## config.mk

```make
export PLATFORM = asap7
export DESIGN_NAME = sdram_frame_reader_flat
export DESIGN_NICKNAME = d
export VERILOG_FILES = /design/src/rtl/sdram_frame_reader_if.sv /design/src/rtl/sdram_frame_reader.sv /design/src/flat_wrapper.sv
export SDC_FILE = /design/constraint.sdc
export NUM_CORES = 1
export LEC_CHECK = 0
export BUFFER_PORTS_ARGS = -buffer_cell BUFx3_ASAP7_75t_R
export CELL_PAD_IN_SITES_DETAIL_PLACEMENT = 0
export CELL_PAD_IN_SITES_GLOBAL_PLACEMENT = 1
export CORE_ASPECT_RATIO = 1.75
export CORE_UTILIZATION = 40
export CORNER = TC
export DETAILED_ROUTE_END_ITERATION = 6
export GPL_TIMING_DRIVEN = 0
export HOLD_SLACK_MARGIN = 3.0
export PLACE_DENSITY_LB_ADDON = 0.1
export SLEW_MARGIN = 25
export SYNTH_ARGS = -nofsm -noshare
export SYNTH_HDL_FRONTEND = slang
export SYNTH_SLANG_ARGS = --single-unit
```

## constraint.sdc

```tcl
# times in ps, capacitances in fF
create_clock -name clk -period 525 [get_ports clk]
set_input_delay 26.25 -clock clk [delete_from_list [all_inputs] [get_ports clk]]
set_output_delay 26.25 -clock clk [all_outputs]
set_load 1 [all_outputs]
```

## src/rtl/sdram_frame_reader_if.sv

```systemverilog
// rtl/sdram_frame_reader_if.sv - SDRAM read-request port and pixel stream of the frame reader.
interface sdram_frame_reader_if #(
  parameter int PixelWidth = 16,
  parameter int DataWidth  = 16,
  parameter int AddrWidth  = 24
);
  logic                  sdram_busy;
  logic                  sdram_valid_rd;
  logic [DataWidth-1:0]  sdram_data;
  logic                  sdram_enable;
  logic                  sdram_rw;
  logic [AddrWidth-1:0]  sdram_addr;
  logic [PixelWidth-1:0] pixel;
  logic                  pixel_valid;
  logic                  pixel_ready;
  logic                  line_end;

  modport master (
    input  sdram_busy, sdram_valid_rd, sdram_data, pixel_ready,
    output sdram_enable, sdram_rw, sdram_addr, pixel, pixel_valid, line_end
  );

  modport slave (
    output sdram_busy, sdram_valid_rd, sdram_data, pixel_ready,
    input  sdram_enable, sdram_rw, sdram_addr, pixel, pixel_valid, line_end
  );
endinterface

```

## src/rtl/sdram_frame_reader.sv

```systemverilog
// rtl/sdram_frame_reader.sv - fetches one frame from SDRAM in bursts and streams it pixel by pixel.
module sdram_frame_reader #(
  parameter int FrameWidth        = 640,
  parameter int FrameHeight       = 480,
  parameter int PixelBitWidth     = 16,
  parameter int WordLengthSDRAM   = 16,
  parameter int AddressWidthSDRAM = 24,
  parameter int BurstLengthSDRAM  = 8,
  parameter logic [AddressWidthSDRAM-1:0] BaseAddress = '0
) (
  input  logic clk,
  input  logic rst_n,
  input  logic start,
  output logic busy,
  output logic frame_done,
  sdram_frame_reader_if.master bus
);
  localparam int Pixels = FrameWidth * FrameHeight;
  localparam int PixW   = $clog2(Pixels + 1);
  localparam int ColW   = $clog2(FrameWidth);
  localparam int IdxW   = $clog2(BurstLengthSDRAM);
  localparam logic [PixW-1:0] PixTotal = PixW'(Pixels);
  localparam logic [ColW-1:0] LastCol  = ColW'(FrameWidth - 1);
  localparam logic [IdxW-1:0] LastIdx  = IdxW'(BurstLengthSDRAM - 1);
  localparam logic [AddressWidthSDRAM-1:0] BurstStep = AddressWidthSDRAM'(BurstLengthSDRAM);

  typedef enum logic [2:0] {IDLE, REQ, WAIT, DRAIN, DONE} state_t;

  state_t                       state;
  logic [WordLengthSDRAM-1:0]   burst_buf [BurstLengthSDRAM];
  logic [IdxW-1:0]              wr_idx;
  logic [IdxW-1:0]              rd_idx;
  logic [AddressWidthSDRAM-1:0] addr;
  logic [PixW-1:0]              pix_cnt;
  logic [ColW-1:0]              col;
  logic [PixW-1:0]              pix_next;
  logic [ColW-1:0]              col_next;

  assign pix_next = pix_cnt + 1'b1;
  assign col_next = (col == LastCol) ? '0 : col + 1'b1;

  always_ff @(posedge clk or negedge rst_n) begin
    if (!rst_n) begin
      state            <= IDLE;
      for (int i = 0; i < BurstLengthSDRAM; i++) burst_buf[i] <= '0;
      wr_idx           <= '0;
      rd_idx           <= '0;
      addr             <= '0;
      pix_cnt          <= '0;
      col              <= '0;
      busy             <= 1'b0;
      frame_done       <= 1'b0;
      bus.sdram_enable <= 1'b0;
      bus.sdram_rw     <= 1'b0;
      bus.sdram_addr   <= '0;
      bus.pixel        <= '0;
      bus.pixel_valid  <= 1'b0;
      bus.line_end     <= 1'b0;
    end else begin
      bus.sdram_enable <= 1'b0;
      bus.sdram_rw     <= 1'b0;
      frame_done       <= 1'b0;
      case (state)
        IDLE: begin
          if (start) begin
            addr    <= BaseAddress;
            pix_cnt <= '0;
            col     <= '0;
            wr_idx  <= '0;
            rd_idx  <= '0;
            busy    <= 1'b1;
            state   <= REQ;
          end
        end
        REQ: begin
          if (!bus.sdram_busy) begin
            bus.sdram_enable <= 1'b1;
            bus.sdram_rw     <= 1'b1;
            bus.sdram_addr   <= addr;
            state            <= WAIT;
          end
        end
        WAIT: begin
          if (bus.sdram_valid_rd) begin
            burst_buf[wr_idx] <= bus.sdram_data;
            if (wr_idx == LastIdx) begin
              // Word 0 may be the word arriving right now when the burst is one word long.
              wr_idx          <= '0;
              rd_idx          <= '0;
              bus.pixel       <= (wr_idx == '0) ? bus.sdram_data : burst_buf[0];
              bus.pixel_valid <= 1'b1;
              bus.line_end    <= (col == LastCol);
              state           <= DRAIN;
            end else begin
              wr_idx <= wr_idx + 1'b1;
            end
          end
        end
        DRAIN: begin
          if (bus.pixel_ready) begin
            pix_cnt <= pix_next;
            col     <= col_next;
            if (rd_idx == LastIdx) begin
              rd_idx          <= '0;
              bus.pixel       <= '0;
              bus.pixel_valid <= 1'b0;
              bus.line_end    <= 1'b0;
              if (pix_next == PixTotal) begin
                frame_done <= 1'b1;
                state      <= DONE;
              end else begin
                addr  <= addr + BurstStep;
                state <= REQ;
              end
            end else begin
              rd_idx       <= rd_idx + 1'b1;
              bus.pixel    <= burst_buf[rd_idx + 1'b1];
              bus.line_end <= (col_next == LastCol);
            end
          end
        end
        DONE: begin
          busy  <= 1'b0;
          state <= IDLE;
        end
        default: state <= IDLE;
      endcase
    end
  end
endmodule

```

## src/flat_wrapper.sv

```systemverilog
// flat-port wrapper written by rule: the top's interface ports become plain ports
module sdram_frame_reader_flat 
#(
  parameter int FrameWidth        = 640,
  parameter int FrameHeight       = 480,
  parameter int PixelBitWidth     = 16,
  parameter int WordLengthSDRAM   = 16,
  parameter int AddressWidthSDRAM = 24,
  parameter int BurstLengthSDRAM  = 8,
  parameter logic [AddressWidthSDRAM-1:0] BaseAddress = '0
)
  (clk, rst_n, start, busy, frame_done, bus_sdram_busy, bus_sdram_valid_rd, bus_sdram_data, bus_pixel_ready, bus_sdram_enable, bus_sdram_rw, bus_sdram_addr, bus_pixel, bus_pixel_valid, bus_line_end);
  sdram_frame_reader_if #(.PixelWidth(16), .DataWidth(16), .AddrWidth(24)) bus_i ();
  input  logic clk;
  input  logic rst_n;
  input  logic start;
  output logic busy;
  output logic frame_done;
  input wire logic [$bits(bus_i.sdram_busy)-1:0] bus_sdram_busy;
  input wire logic [$bits(bus_i.sdram_valid_rd)-1:0] bus_sdram_valid_rd;
  input wire logic [$bits(bus_i.sdram_data)-1:0] bus_sdram_data;
  input wire logic [$bits(bus_i.pixel_ready)-1:0] bus_pixel_ready;
  output wire logic [$bits(bus_i.sdram_enable)-1:0] bus_sdram_enable;
  output wire logic [$bits(bus_i.sdram_rw)-1:0] bus_sdram_rw;
  output wire logic [$bits(bus_i.sdram_addr)-1:0] bus_sdram_addr;
  output wire logic [$bits(bus_i.pixel)-1:0] bus_pixel;
  output wire logic [$bits(bus_i.pixel_valid)-1:0] bus_pixel_valid;
  output wire logic [$bits(bus_i.line_end)-1:0] bus_line_end;
  assign bus_i.sdram_busy = bus_sdram_busy;
  assign bus_i.sdram_valid_rd = bus_sdram_valid_rd;
  assign bus_i.sdram_data = bus_sdram_data;
  assign bus_i.pixel_ready = bus_pixel_ready;
  assign bus_sdram_enable = bus_i.sdram_enable;
  assign bus_sdram_rw = bus_i.sdram_rw;
  assign bus_sdram_addr = bus_i.sdram_addr;
  assign bus_pixel = bus_i.pixel;
  assign bus_pixel_valid = bus_i.pixel_valid;
  assign bus_line_end = bus_i.line_end;
  sdram_frame_reader #(.FrameWidth(FrameWidth), .FrameHeight(FrameHeight), .PixelBitWidth(PixelBitWidth), .WordLengthSDRAM(WordLengthSDRAM), .AddressWidthSDRAM(AddressWidthSDRAM), .BurstLengthSDRAM(BurstLengthSDRAM), .BaseAddress(BaseAddress)) u_core (.clk(clk), .rst_n(rst_n), .start(start), .busy(busy), .frame_done(frame_done), .bus(bus_i));
endmodule
```

==> impl_metrics.tcl, run 1 <==
set metrics [dict create \
    result_of_the_run "finished, final reports clean" \
    synth_seq_area_share 0.4811 \
    cellPowerDensity_nw_per_um2 11410 \
    postSynthRegisterBits 229 \
    num_io_pins 68 \
    final.fill_count 2389 \
    synth_cell_type_count 39 \
    clockBufferDepth 3 \
    io_buffers 48 \
    wl_m4_um 299 \
    clock_tree.root_cell "BUFx8_ASAP7_75t_R" \
    ys.warnings.count 1 \
    start_util 0.4059 \
    synth.cell_area_um2 180.4 \
    setup_tns_ps 0 \
    max_transition_viols_final 0 \
    skew_ps 8.777 \
    post-cts-setup-buffers 0 \
    globalRouteTotalUtil 0.1014 \
    drt-pass1-iter-count 4 \
    cts_tree "built" \
    synthesis.area_per_instance_um2 0.1445 \
    layout_overhead_on_the_synthesized_area_pct 16.83 \
    cts_made_buffers 14 \
    yosys.area.top_type_share 0.4811 \
    rsz_0062_raised_after_global_routing "false" \
    ir_drop_mv 5.667 \
    cts-htree-levels 1 \
    holdPathStages 4 \
    via_per_inst 7.143 \
    grt_total_ovfl 0 \
    die-area_um2 543.4 \
    worstHoldPathType "in2reg" \
    worstPathRequired_ps 582 \
    worstReg2RegStart "u_core.pix_cnt[0]$_DFFE_PN0P_" \
    synth-async-reset-ratio 1.000 \
    cts.clk_slew.worst_paths_ps 18 \
    core_region_area_um2 444.5 \
    post-dp-hpwl_mm 3.409 \
    post-route-min-period_ps 427.2 \
    row_count 103 \
    critPathLaunchType "flop" \
    first_iter_violations 302 \
    critPathArrivalTime_ps 484 \
    crit_path_max_fanout 10 \
    worstReg2RegEnd "u_core.addr[15]$_DFFE_PN0P_" \
    max_freq_mhz 2341 \
    hold_end "u_core.col[0]$_DFFE_PN0P_" \
    drv_cap 0 \
    vias_in_the_first_global_route 11720 \
    synth_area_leaders "DFFASRHQNx1_ASAP7_75t_R (48%), AO21x1_ASAP7_75t_R (8.4%), OA21x2_ASAP7_75t_R (5.7%)" \
    design.final.nets 1611 \
    numClockSinks 229 \
    largest_area_contributor_in_the_netlist "DFFASRHQNx1_ASAP7_75t_R" \
    worstHoldStart "bus_pixel_ready" \
    route.detailed.drc 0 \
    critPathCaptureType "flop" \
    p_leak_uw 0.1473 \
    drive_above_1_share 0.2743 \
    timing.slew.headroom 0.2861 \
    r2r_slack_ps 98 \
    hold_violations 0 \
    pin_count_of_the_biggest_net_entering_global_routing 81 \
    finalInstanceArea_um2 210.8 \
    antenna_violating_nets_post_route 0 \
    ff2ff_path_depth 7 \
    timing.final.setup_violations 0 \
    synth-main-ff-cell "DFFASRHQNx1_ASAP7_75t_R" \
    dr_total_vias 12880 \
    dr_wl_m3_mm 2.637 \
    die_width_um 18.06 \
    final_min_period_over_clock_period 0.8137 \
    max_slew.worst_pin.slew_ps 228.5 \
    n_antenna_cell 0 \
    clock_latency_ps 84 \
    detail_route.wirelength.m2_mm 1.560 \
    path_class "reg2reg" \
    netlist_instances 1249 \
    wl_mm 4.601 \
    routed_length_per_placed_instance_um 2.552 \
    dpl-instance-area_um2 202.1 \
    gp_congestion 0.5790 \
    total_power_uw 2405 \
    dieHeight_um 30.10 \
    first_pass_grt_wire_length_mm 6.877 \
]
per-stage QoR:
stage               worst slack (ps)  hold WS, ps  utilization  cells
CTS                            94.44        4.220       0.4743   1803
finish                         97.79        6.786       0.4743   1803
global route                   87.41        3.824       0.4743   1803
global placement               103.6        57.27       0.4515   1733
floorplan                      142.9        5.087            -   1479
detailed placement             103.0        25.72       0.4547   1736
layout make-up:
| type | count | area, µm² | area share |
|---|---|---|---|
| Sequential cell | 229 | 86.81 | 0.4118 |
| Multi-Input combinational cell | 815 | 81.21 | 0.3852 |
| Tie cell | 232 | 10.15 | 0.04814 |
| Timing Repair Buffer | 94 | 8.763 | 0.04157 |
| Buffer | 108 | 8.179 | 0.03880 |
| Tap cell | 206 | 6.007 | 0.02849 |
| Clock buffer | 20 | 5.205 | 0.02469 |
| Inverter | 95 | 4.155 | 0.01971 |
| Clock inverter | 4 | 0.3353 | 0.001591 |
synthesized netlist by cell type (all sizes together) (2+ instances only):
cell and count:
OA22 12, AOI21 14, NOR3 5, OR4 18
XOR2 2, OR5 11, AO32 7, OR3 36
DFFASRHQN 229, AND5 4, AOI211 7, AO21 174
AND2 42, AND3 35, OR2 20, OAI22 8
AO211 3, AOI22 12, BUF 108, OAI21 24
OA211 22, AO221 14, AND4 12, OA21 100
NOR2 110, AO22 14, OA222 5, NAND2 101
INV 95
flip-flops by register name (all words and copies together) (netlist names):
register                 cells
u_core.burst_buf           128
u_core.addr                 21
u_core.bus.sdram_addr       21
u_core.pix_cnt              19
u_core.bus.pixel            16
u_core.col                  10
u_core.rd_idx                3
u_core.state                 3
u_core.wr_idx                3
u_core.bus.line_end          1
u_core.bus.pixel_valid       1
u_core.bus.sdram_enable      1
u_core.busy                  1
u_core.frame_done            1
power by group:
| part | internal, µW | switching [µW] | total [µW] |
|---|---|---|---|
| logic | 545 | 513 | 1060 |
| clock network | 211 | 187 | 398 |
| registers | 791 | 159 | 949 |
| total | 1550 | 859 | 2410 |
layer usage:
layer  vias to the layer above  global-route usage  part of all wire
M1                        4734                   -                 -
M2                        7481              0.2098              0.34
M3                         598              0.2432              0.57
M4                          65             0.01382             0.065
M5                           0             0.01892             0.022
M6                           0                   0                 0
M7                           -                   0                 0
cells by family (layout without fill, tap and decap cells):
logic type | count (synthesis) | in the layout | share of synthesized area
other | 2 | 232 | 0.0004848
and+or+nand+nor | 394 | 394 | 0.1980
DFF | 229 | 229 | 0.4811
AOI/OAI and AO/OA | 418 | 418 | 0.2494
xor gates and xnor gates | 3 | 3 | 0.002666
buffers and inverters | 203 | 321 | 0.06836
cell usage in the layout (no fill, tap or decap), types with 7 or more instances in the layout:
cell type and instances:
DFFASRHQNx1_ASAP7_75t_R 229, TIEHIx1_ASAP7_75t_R 229, AO21x1_ASAP7_75t_R 174, BUFx2_ASAP7_75t_R 145, NOR2x1_ASAP7_75t_R 110, NAND2x1_ASAP7_75t_R 101
OA21x2_ASAP7_75t_R 100, INVx1_ASAP7_75t_R 95, BUFx3_ASAP7_75t_R 50, AND2x2_ASAP7_75t_R 42, OR3x1_ASAP7_75t_R 36, AND3x1_ASAP7_75t_R 35
OAI21x1_ASAP7_75t_R 24, OA211x2_ASAP7_75t_R 22, OR2x2_ASAP7_75t_R 20, OR4x1_ASAP7_75t_R 18, AOI21x1_ASAP7_75t_R 14, AO22x1_ASAP7_75t_R 14
AO221x1_ASAP7_75t_R 13, AND4x1_ASAP7_75t_R 12, AOI22x1_ASAP7_75t_R 12, OA22x2_ASAP7_75t_R 12, BUFx16f_ASAP7_75t_R 12, OR5x1_ASAP7_75t_R 9
OAI22x1_ASAP7_75t_R 8, AO32x1_ASAP7_75t_R 7, AOI211x1_ASAP7_75t_R 7
worst max-delay path by stage:
stage / slack (ps) / endpoint / from / cells past startpoint
6_report: 98 / u_core.addr[15]$_DFFE_PN0P_ / u_core.pix_cnt[0]$_DFFE_PN0P_ / 7
5_1_grt: 87 / u_core.addr[15]$_DFFE_PN0P_ / u_core.pix_cnt[0]$_DFFE_PN0P_ / 7
4_1_cts: 94 / u_core.addr[15]$_DFFE_PN0P_ / u_core.pix_cnt[0]$_DFFE_PN0P_ / 7
3_5_place_dp: 103 / u_core.addr[18]$_DFFE_PN0P_ / u_core.pix_cnt[0]$_DFFE_PN0P_ / 7
3_3_place_gp: 104 / u_core.addr[18]$_DFFE_PN0P_ / u_core.pix_cnt[0]$_DFFE_PN0P_ / 7
2_1_floorplan: 143 / u_core.addr[21]$_DFFE_PN0P_ / u_core.addr[3]$_DFFE_PN0P_ / 8
worst max-delay path: stages, from the launching register on:
cell and delay, ps:
DFFASRHQNx1_ASAP7_75t_R 78, OR4x1_ASAP7_75t_R 64, OR3x1_ASAP7_75t_R 50, OR5x1_ASAP7_75t_R 53, OR5x1_ASAP7_75t_R 64, BUFx3_ASAP7_75t_R 36
OA211x2_ASAP7_75t_R 37, OAI22x1_ASAP7_75t_R 13
timing repair:
item | CTS | global route
gates resized for setup | 0 | 0
hold buffers | 43 | 0
hold endpoints to repair | 222 | 0
Power figures use the tool's default switching activity.
==> run 2: changes to the inputs <==
==> constraint.sdc (replaced) <==
# times in ps, capacitances in fF
create_clock -name clk -period 450 [get_ports clk]
set_input_delay 22.5 -clock clk [delete_from_list [all_inputs] [get_ports clk]]
set_output_delay 22.5 -clock clk [all_outputs]
set_load 1 [all_outputs]
==> run 2 against run 1 <==
Net effect:
- cell area about the same
- sequential share of layout area about the same
- sequential power increased by 17%
- routed wire length about the same
- register-to-register slack got worse by 75 ps
- global-route usage about the same
- cell count about the same
- hold slack improved by 2.3 ps
- non-clock buffer count increased by 1
- die area unchanged
- sequential cell count unchanged
- largest cell class unchanged
- highest routed layer unchanged
==> impl_metrics.tcl, run 2 (same netlist as run 1, synthesis figures left out) <==
set metrics [dict create \
    result_of_the_run "finished, final reports clean" \
    post-dp-hpwl_mm 3.409 \
    worstHoldPathType "in2reg" \
    total_power_uw 2806 \
    worstPathRequired_ps 507 \
    design.final.nets 1612 \
    vias_in_the_first_global_route 11730 \
    globalRoutem4Util 0.01382 \
    m2_grt_util 0.2101 \
    grt_busiest_layer "M3" \
    skew_ps 8.734 \
    critPathArrivalTime_ps 484 \
    timing.slew.headroom 0.2613 \
    row_count 103 \
    critPathLaunchType "flop" \
    pin_count_of_the_biggest_net_entering_global_routing 81 \
    holdPathStages 4 \
    dpl-instance-area_um2 202.1 \
    cts.clk_slew.worst_paths_ps 17 \
    cellPowerDensity_nw_per_um2 13300 \
    antenna_violating_nets_post_route 0 \
    worst_hold_slack_ps 9.118 \
    largest_register_ffs 128 \
    worstReg2RegStart "u_core.pix_cnt[0]$_DFFE_PN0P_" \
    timing.final.setup_violations 0 \
    worstReg2RegEnd "u_core.addr[15]$_DFFE_PN0P_" \
    route.detailed.drc 0 \
    cts_tree "built" \
    final_min_period_over_clock_period 0.9504 \
    leading_registers_by_flop_count "u_core.burst_buf: 128 flops, u_core.addr: 21 flops, u_core.bus.sdram_addr: 21 flops" \
    core_region_area_um2 444.5 \
    post-route-min-period_ps 427.7 \
    cts_made_buffers 14 \
    clock_tree.root_cell "BUFx8_ASAP7_75t_R" \
    hold_end "u_core.wr_idx[1]$_DFFE_PN0P_" \
    first_pass_grt_wire_length_mm 6.884 \
    clock_latency_ps 84 \
    max_slew.worst_pin.slew_ps 236.4 \
    postLayoutCoreUtil 0.4744 \
    area.sequential_um2 86.81 \
    globalRouteTotalUtil 0.1014 \
    layout_overhead_on_the_synthesized_area_pct 16.87 \
    grt_total_ovfl 0 \
    register_with_the_highest_flop_count "u_core.burst_buf" \
    grt_util_m3 0.2434 \
    final.fill_count 2390 \
    hold_violations 0 \
    first_iter_violations 297 \
    finalInstanceArea_um2 210.9 \
    path_class "reg2reg" \
    routed_length_per_placed_instance_um 2.548 \
    worstHoldStart "bus_sdram_valid_rd" \
    die-area_um2 543.4 \
    p_leak_uw 0.1473 \
    ff2ff_path_depth 7 \
    num_io_pins 68 \
    dr_total_vias 12840 \
    cts-htree-levels 1 \
    start_util 0.4059 \
    n_antenna_cell 0 \
    setup_tns_ps 0 \
    gp_congestion 0.5790 \
    drv_cap 0 \
    max_transition_viols_final 0 \
    max_freq_mhz 2338 \
    ir_drop_mv 6.609 \
    die_width_um 18.06 \
    final_cell_mix "DFFASRHQNx1_ASAP7_75t_R (229), TIEHIx1_ASAP7_75t_R (229), AO21x1_ASAP7_75t_R (174)" \
    dieHeight_um 30.10 \
    crit_path_max_fanout 10 \
    drt-pass1-iter-count 4 \
    via_per_inst 7.119 \
    rsz_0062_raised_after_global_routing "false" \
    wl_mm 4.597 \
    numClockSinks 229 \
    drive_above_1_share 0.2747 \
    r2r_slack_ps 22 \
    io_buffers 48 \
    multiInputGateArea_um2 81.21 \
    clockBufferDepth 3 \
    critPathCaptureType "flop" \
]
## run 2: changes by cell type in the layout (fill, tap and decap cells not counted)
| cell | before | now |
|---|---|---|
| BUFx2_ASAP7_75t_R | 145 | 146 |
## run 2: stage by stage
| stage | setup slack [ps] | instances |
|---|---|---|
| floorplan | 67.88 | 1479 |
| global placement | 28.58 | 1733 |
| detailed placement | 28.02 | 1736 |
| CTS | 19.44 | 1804 |
| global route | 12.41 | 1804 |
| finish | 22.31 | 1804 |
## run 2: layout make-up
type	instances	share of cell area
tie cells	232	0.04812
clock inverters	4	0.001590
inverters	95	0.01970
flip-flops and latches	229	0.4116
clock buffers	20	0.02468
plain buffers	108	0.03879
well taps	206	0.02848
multi-input cells	815	0.3851
repair buffers	95	0.04190
## run 2: how the worst max path moves through the flow
stage | from | end | slack [ps] | cells past startpoint
floorplan | u_core.addr[3]$_DFFE_PN0P_ | u_core.addr[21]$_DFFE_PN0P_ | 68 | 8
global placement | u_core.pix_cnt[0]$_DFFE_PN0P_ | u_core.addr[18]$_DFFE_PN0P_ | 29 | 7
detailed placement | u_core.pix_cnt[0]$_DFFE_PN0P_ | u_core.addr[18]$_DFFE_PN0P_ | 28 | 7
CTS | u_core.pix_cnt[0]$_DFFE_PN0P_ | u_core.addr[15]$_DFFE_PN0P_ | 19 | 7
global route | u_core.pix_cnt[0]$_DFFE_PN0P_ | u_core.addr[15]$_DFFE_PN0P_ | 12 | 7
finish | u_core.pix_cnt[0]$_DFFE_PN0P_ | u_core.addr[15]$_DFFE_PN0P_ | 22 | 7
## run 2: timing repair
action,in CTS,in global routing
endpoints found under the hold margin,225,0
gates resized for setup,0,0
hold buffers,44,0
setup buffers,0,0
setup endpoints to repair,0,0
## run 2: per-layer routing
| layer | share of wire | routed length [µm] |
|---|---|---|
| M5 | 0.022 | 103 |
| M6 | 0 | 0 |
| M2 | 0.34 | 1566 |
| M7 | 0 | 0 |
| M3 | 0.57 | 2631 |
| M4 | 0.064 | 295 |
## run 2: worst max-delay path: stages, from the launching register on
cell and delay, ps:
DFFASRHQNx1_ASAP7_75t_R 78, OR4x1_ASAP7_75t_R 64, OR3x1_ASAP7_75t_R 51, OR5x1_ASAP7_75t_R 53
OR5x1_ASAP7_75t_R 64, BUFx3_ASAP7_75t_R 37, OA211x2_ASAP7_75t_R 37, OAI22x1_ASAP7_75t_R 13
## run 2: where the power goes
group / internal, µW / switching (µW) / leakage, µW
sequential: 923 / 185 / 0.0409
combinational: 636 / 598 / 0.0980
clock: 246 / 218 / 0.00840
==> run 3: changes to the inputs <==
--- a/config.mk
+++ b/config.mk
@@ -9,11 +9,12 @@
 export CELL_PAD_IN_SITES_DETAIL_PLACEMENT = 0
 export CELL_PAD_IN_SITES_GLOBAL_PLACEMENT = 1
 export CORE_ASPECT_RATIO = 1.75
-export CORE_UTILIZATION = 40
+export CORE_UTILIZATION = 30
 export CORNER = TC
 export DETAILED_ROUTE_END_ITERATION = 6
 export GPL_TIMING_DRIVEN = 0
 export HOLD_SLACK_MARGIN = 3.0
+export MAX_ROUTING_LAYER = M5
 export PLACE_DENSITY_LB_ADDON = 0.1
 export SLEW_MARGIN = 25
 export SYNTH_ARGS = -nofsm -noshare
==> run 3 against run 2 <==
Net effect:
- global-route usage grew 0.91 points
- largest power group unchanged
- setup slack lost 4.6 ps
- cell count increased by 1.9%
- power rose by 1.2%
- critical path type unchanged
- critical endpoint is now u_core.addr[9]$_DFFE_PN0P_
==> impl_metrics.tcl, run 3 (same netlist as run 1, synthesis figures left out) <==
set metrics [dict create \
    vias_in_the_first_global_route 11800 \
    drv_cap 0 \
    final_min_period_over_clock_period 0.9605 \
    cts-htree-levels 1 \
    cts_tree "built" \
    core_region_area_um2 593.4 \
    first_iter_violations 252 \
    post-cts-setup-buffers 0 \
    largest_register_ffs 128 \
    first_pass_grt_wire_length_mm 7.411 \
    setup.worst_path.end "u_core.addr[9]$_DFFE_PN0P_" \
    die_width_um 20.54 \
    n_antenna_cell 0 \
    r2r_slack_ps 18 \
    final_cell_mix "DFFASRHQNx1_ASAP7_75t_R (229), TIEHIx1_ASAP7_75t_R (229), AO21x1_ASAP7_75t_R (174)" \
    wl_m4_um 234 \
    setup_tns_ps 0 \
    most_prevalent_standard_cell_on_the_critical_path "OR5x1_ASAP7_75t_R" \
    worstHoldPathType "in2reg" \
    layout_overhead_on_the_synthesized_area_pct 17.78 \
    clockBufferDepth 3 \
    detail_route.wirelength.m2_mm 1.851 \
    worstPathRequired_ps 510 \
    hold_violations 0 \
    ir_drop_mv 3.920 \
    post-route-min-period_ps 432.2 \
    timing.final.setup_violations 0 \
    grt_total_ovfl 0 \
    die-area_um2 707.4 \
    max_slew.worst_pin.slew_ps 144.9 \
    register_with_the_highest_flop_count "u_core.burst_buf" \
    post-dp-hpwl_mm 3.664 \
    start_util 0.3041 \
    num_io_pins 68 \
    cts.clk_slew.worst_paths_ps 16 \
    gp_congestion 0.6117 \
    skew_ps 9.802 \
    row_count 119 \
    result_of_the_run "finished, final reports clean" \
    globalRouteTotalUtil 0.1106 \
    postCtsHoldBufs 45 \
    path_class "reg2reg" \
    clock_tree.root_cell "BUFx8_ASAP7_75t_R" \
    timing.critical_path.from "u_core.pix_cnt[0]$_DFFE_PN0P_" \
    p_leak_uw 0.1481 \
    wl_mm 5.065 \
    cts_made_buffers 15 \
    via_per_inst 7.016 \
    ff2ff_path_depth 7 \
    route.detailed.drc 0 \
    timing.critical_path.slowest_stage_cell "DFFASRHQNx1_ASAP7_75t_R" \
    critical_path_s_largest_stage_delay_ps 78 \
    worstPathCellList "OR4x1 > OR3x1 > OR5x1 > OR5x1 > BUFx3 > OA211x2 > OAI22x1" \
    worst_hold_slack_ps 6.406 \
    drt-pass1-iter-count 4 \
    timing.slew.headroom 0.5473 \
    holdPathStages 4 \
    worstReg2RegEnd "u_core.addr[9]$_DFFE_PN0P_" \
    crit_path_max_fanout 10 \
    design.final.nets 1614 \
    dr_wl_m3_mm 2.912 \
    critPathLaunchType "flop" \
    clock_latency_ps 88 \
    rsz_0062_raised_after_global_routing "false" \
    cellPowerDensity_nw_per_um2 13370 \
    dr_total_vias 12900 \
    max_freq_mhz 2313 \
    max_transition_viols_final 0 \
    drive_above_1_share 0.2761 \
    dieHeight_um 34.44 \
    io_buffers 48 \
    critPathCaptureType "flop" \
    worstReg2RegStart "u_core.pix_cnt[0]$_DFFE_PN0P_" \
    pin_count_of_the_biggest_net_entering_global_routing 69 \
    numClockSinks 229 \
    critPathArrivalTime_ps 492 \
    leading_registers_by_flop_count "u_core.burst_buf: 128 flops, u_core.addr: 21 flops, u_core.bus.sdram_addr: 21 flops" \
    antenna_violating_nets_post_route 0 \
    routed_length_per_placed_instance_um 2.754 \
]
run 3: changes by cell type in the layout (fill, tap and decap cells not counted):
cell | before | now
INVx8_ASAP7_75t_R | 0 | 1
INVx4_ASAP7_75t_R | 1 | 2
BUFx2_ASAP7_75t_R | 146 | 147
BUFx8_ASAP7_75t_R | 5 | 6
INVx5_ASAP7_75t_R | 1 | 0
CKINVDCx10_ASAP7_75t_R | 0 | 1
INVx3_ASAP7_75t_R | 2 | 0
INVx6_ASAP7_75t_R | 0 | 1
run 3: worst min path at each step:
stage                                     start                          endpoint  slack, ps
2_1_floorplan                             rst_n       u_core.addr[10]$_DFFE_PN0P_          1
3_3_place_gp   u_core.bus.pixel[12]$_DFFE_PN0P_  u_core.bus.pixel[12]$_DFFE_PN0P_         57
3_5_place_dp                              rst_n     u_core.pix_cnt[4]$_DFFE_PN0P_         32
4_1_cts                         bus_pixel_ready         u_core.col[9]$_DFFE_PN0P_          5
5_1_grt                         bus_pixel_ready         u_core.col[9]$_DFFE_PN0P_          4
6_report                        bus_pixel_ready         u_core.col[9]$_DFFE_PN0P_          6
run 3: layout make-up:
type / instances / area (µm²)
plain buffers: 108 / 8.179
clock buffers: 21 / 5.278
clock inverters: 5 / 0.7873
fillers: 2896 / 380.9
inverters: 95 / 4.155
multi-input cells: 815 / 81.21
flip-flops and latches: 229 / 86.81
well taps: 238 / 6.940
tie cells: 232 / 10.15
repair buffers: 96 / 9.010
run 3: through the flow:
step	power [µW]	utilization	std cells	area (µm²)	setup WS, ps
6_report	2840	0.3582	1839	212.5	17.75
5_1_grt	2953	0.3582	1839	212.5	9.344
4_1_cts	2864	0.3582	1839	212.5	15.21
3_5_place_dp	2364	0.3422	1768	203.1	22.87
3_3_place_gp	2358	0.3398	1765	201.6	22.61
2_1_floorplan	2087	-	1479	190.5	67.88
run 3: where the power goes:
group          internal, µW  switching (µW)
registers               922             183
logic                   636             609
clock network           252             237
run 3: worst max-delay path: cells and delay by family (launching register included):
| kind | cells | cell delay [ps] |
|---|---|---|
| AND/OR/NAND/NOR | 4 | 235 |
| buffers and inverters | 1 | 38 |
| AO/OA/AOI/OAI | 2 | 51 |
| flip-flops | 1 | 78 |
run 3: per-layer routing:
metal / up-vias / GRT usage / part of all wire
M1: 4741 / - / -
M2: 7651 / 0.1764 / 0.37
M3: 464 / 0.2072 / 0.57
M4: 46 / 0.009631 / 0.046
M5: 0 / 0.01150 / 0.013
M6: 0 / - / 0
M7: - / - / 0
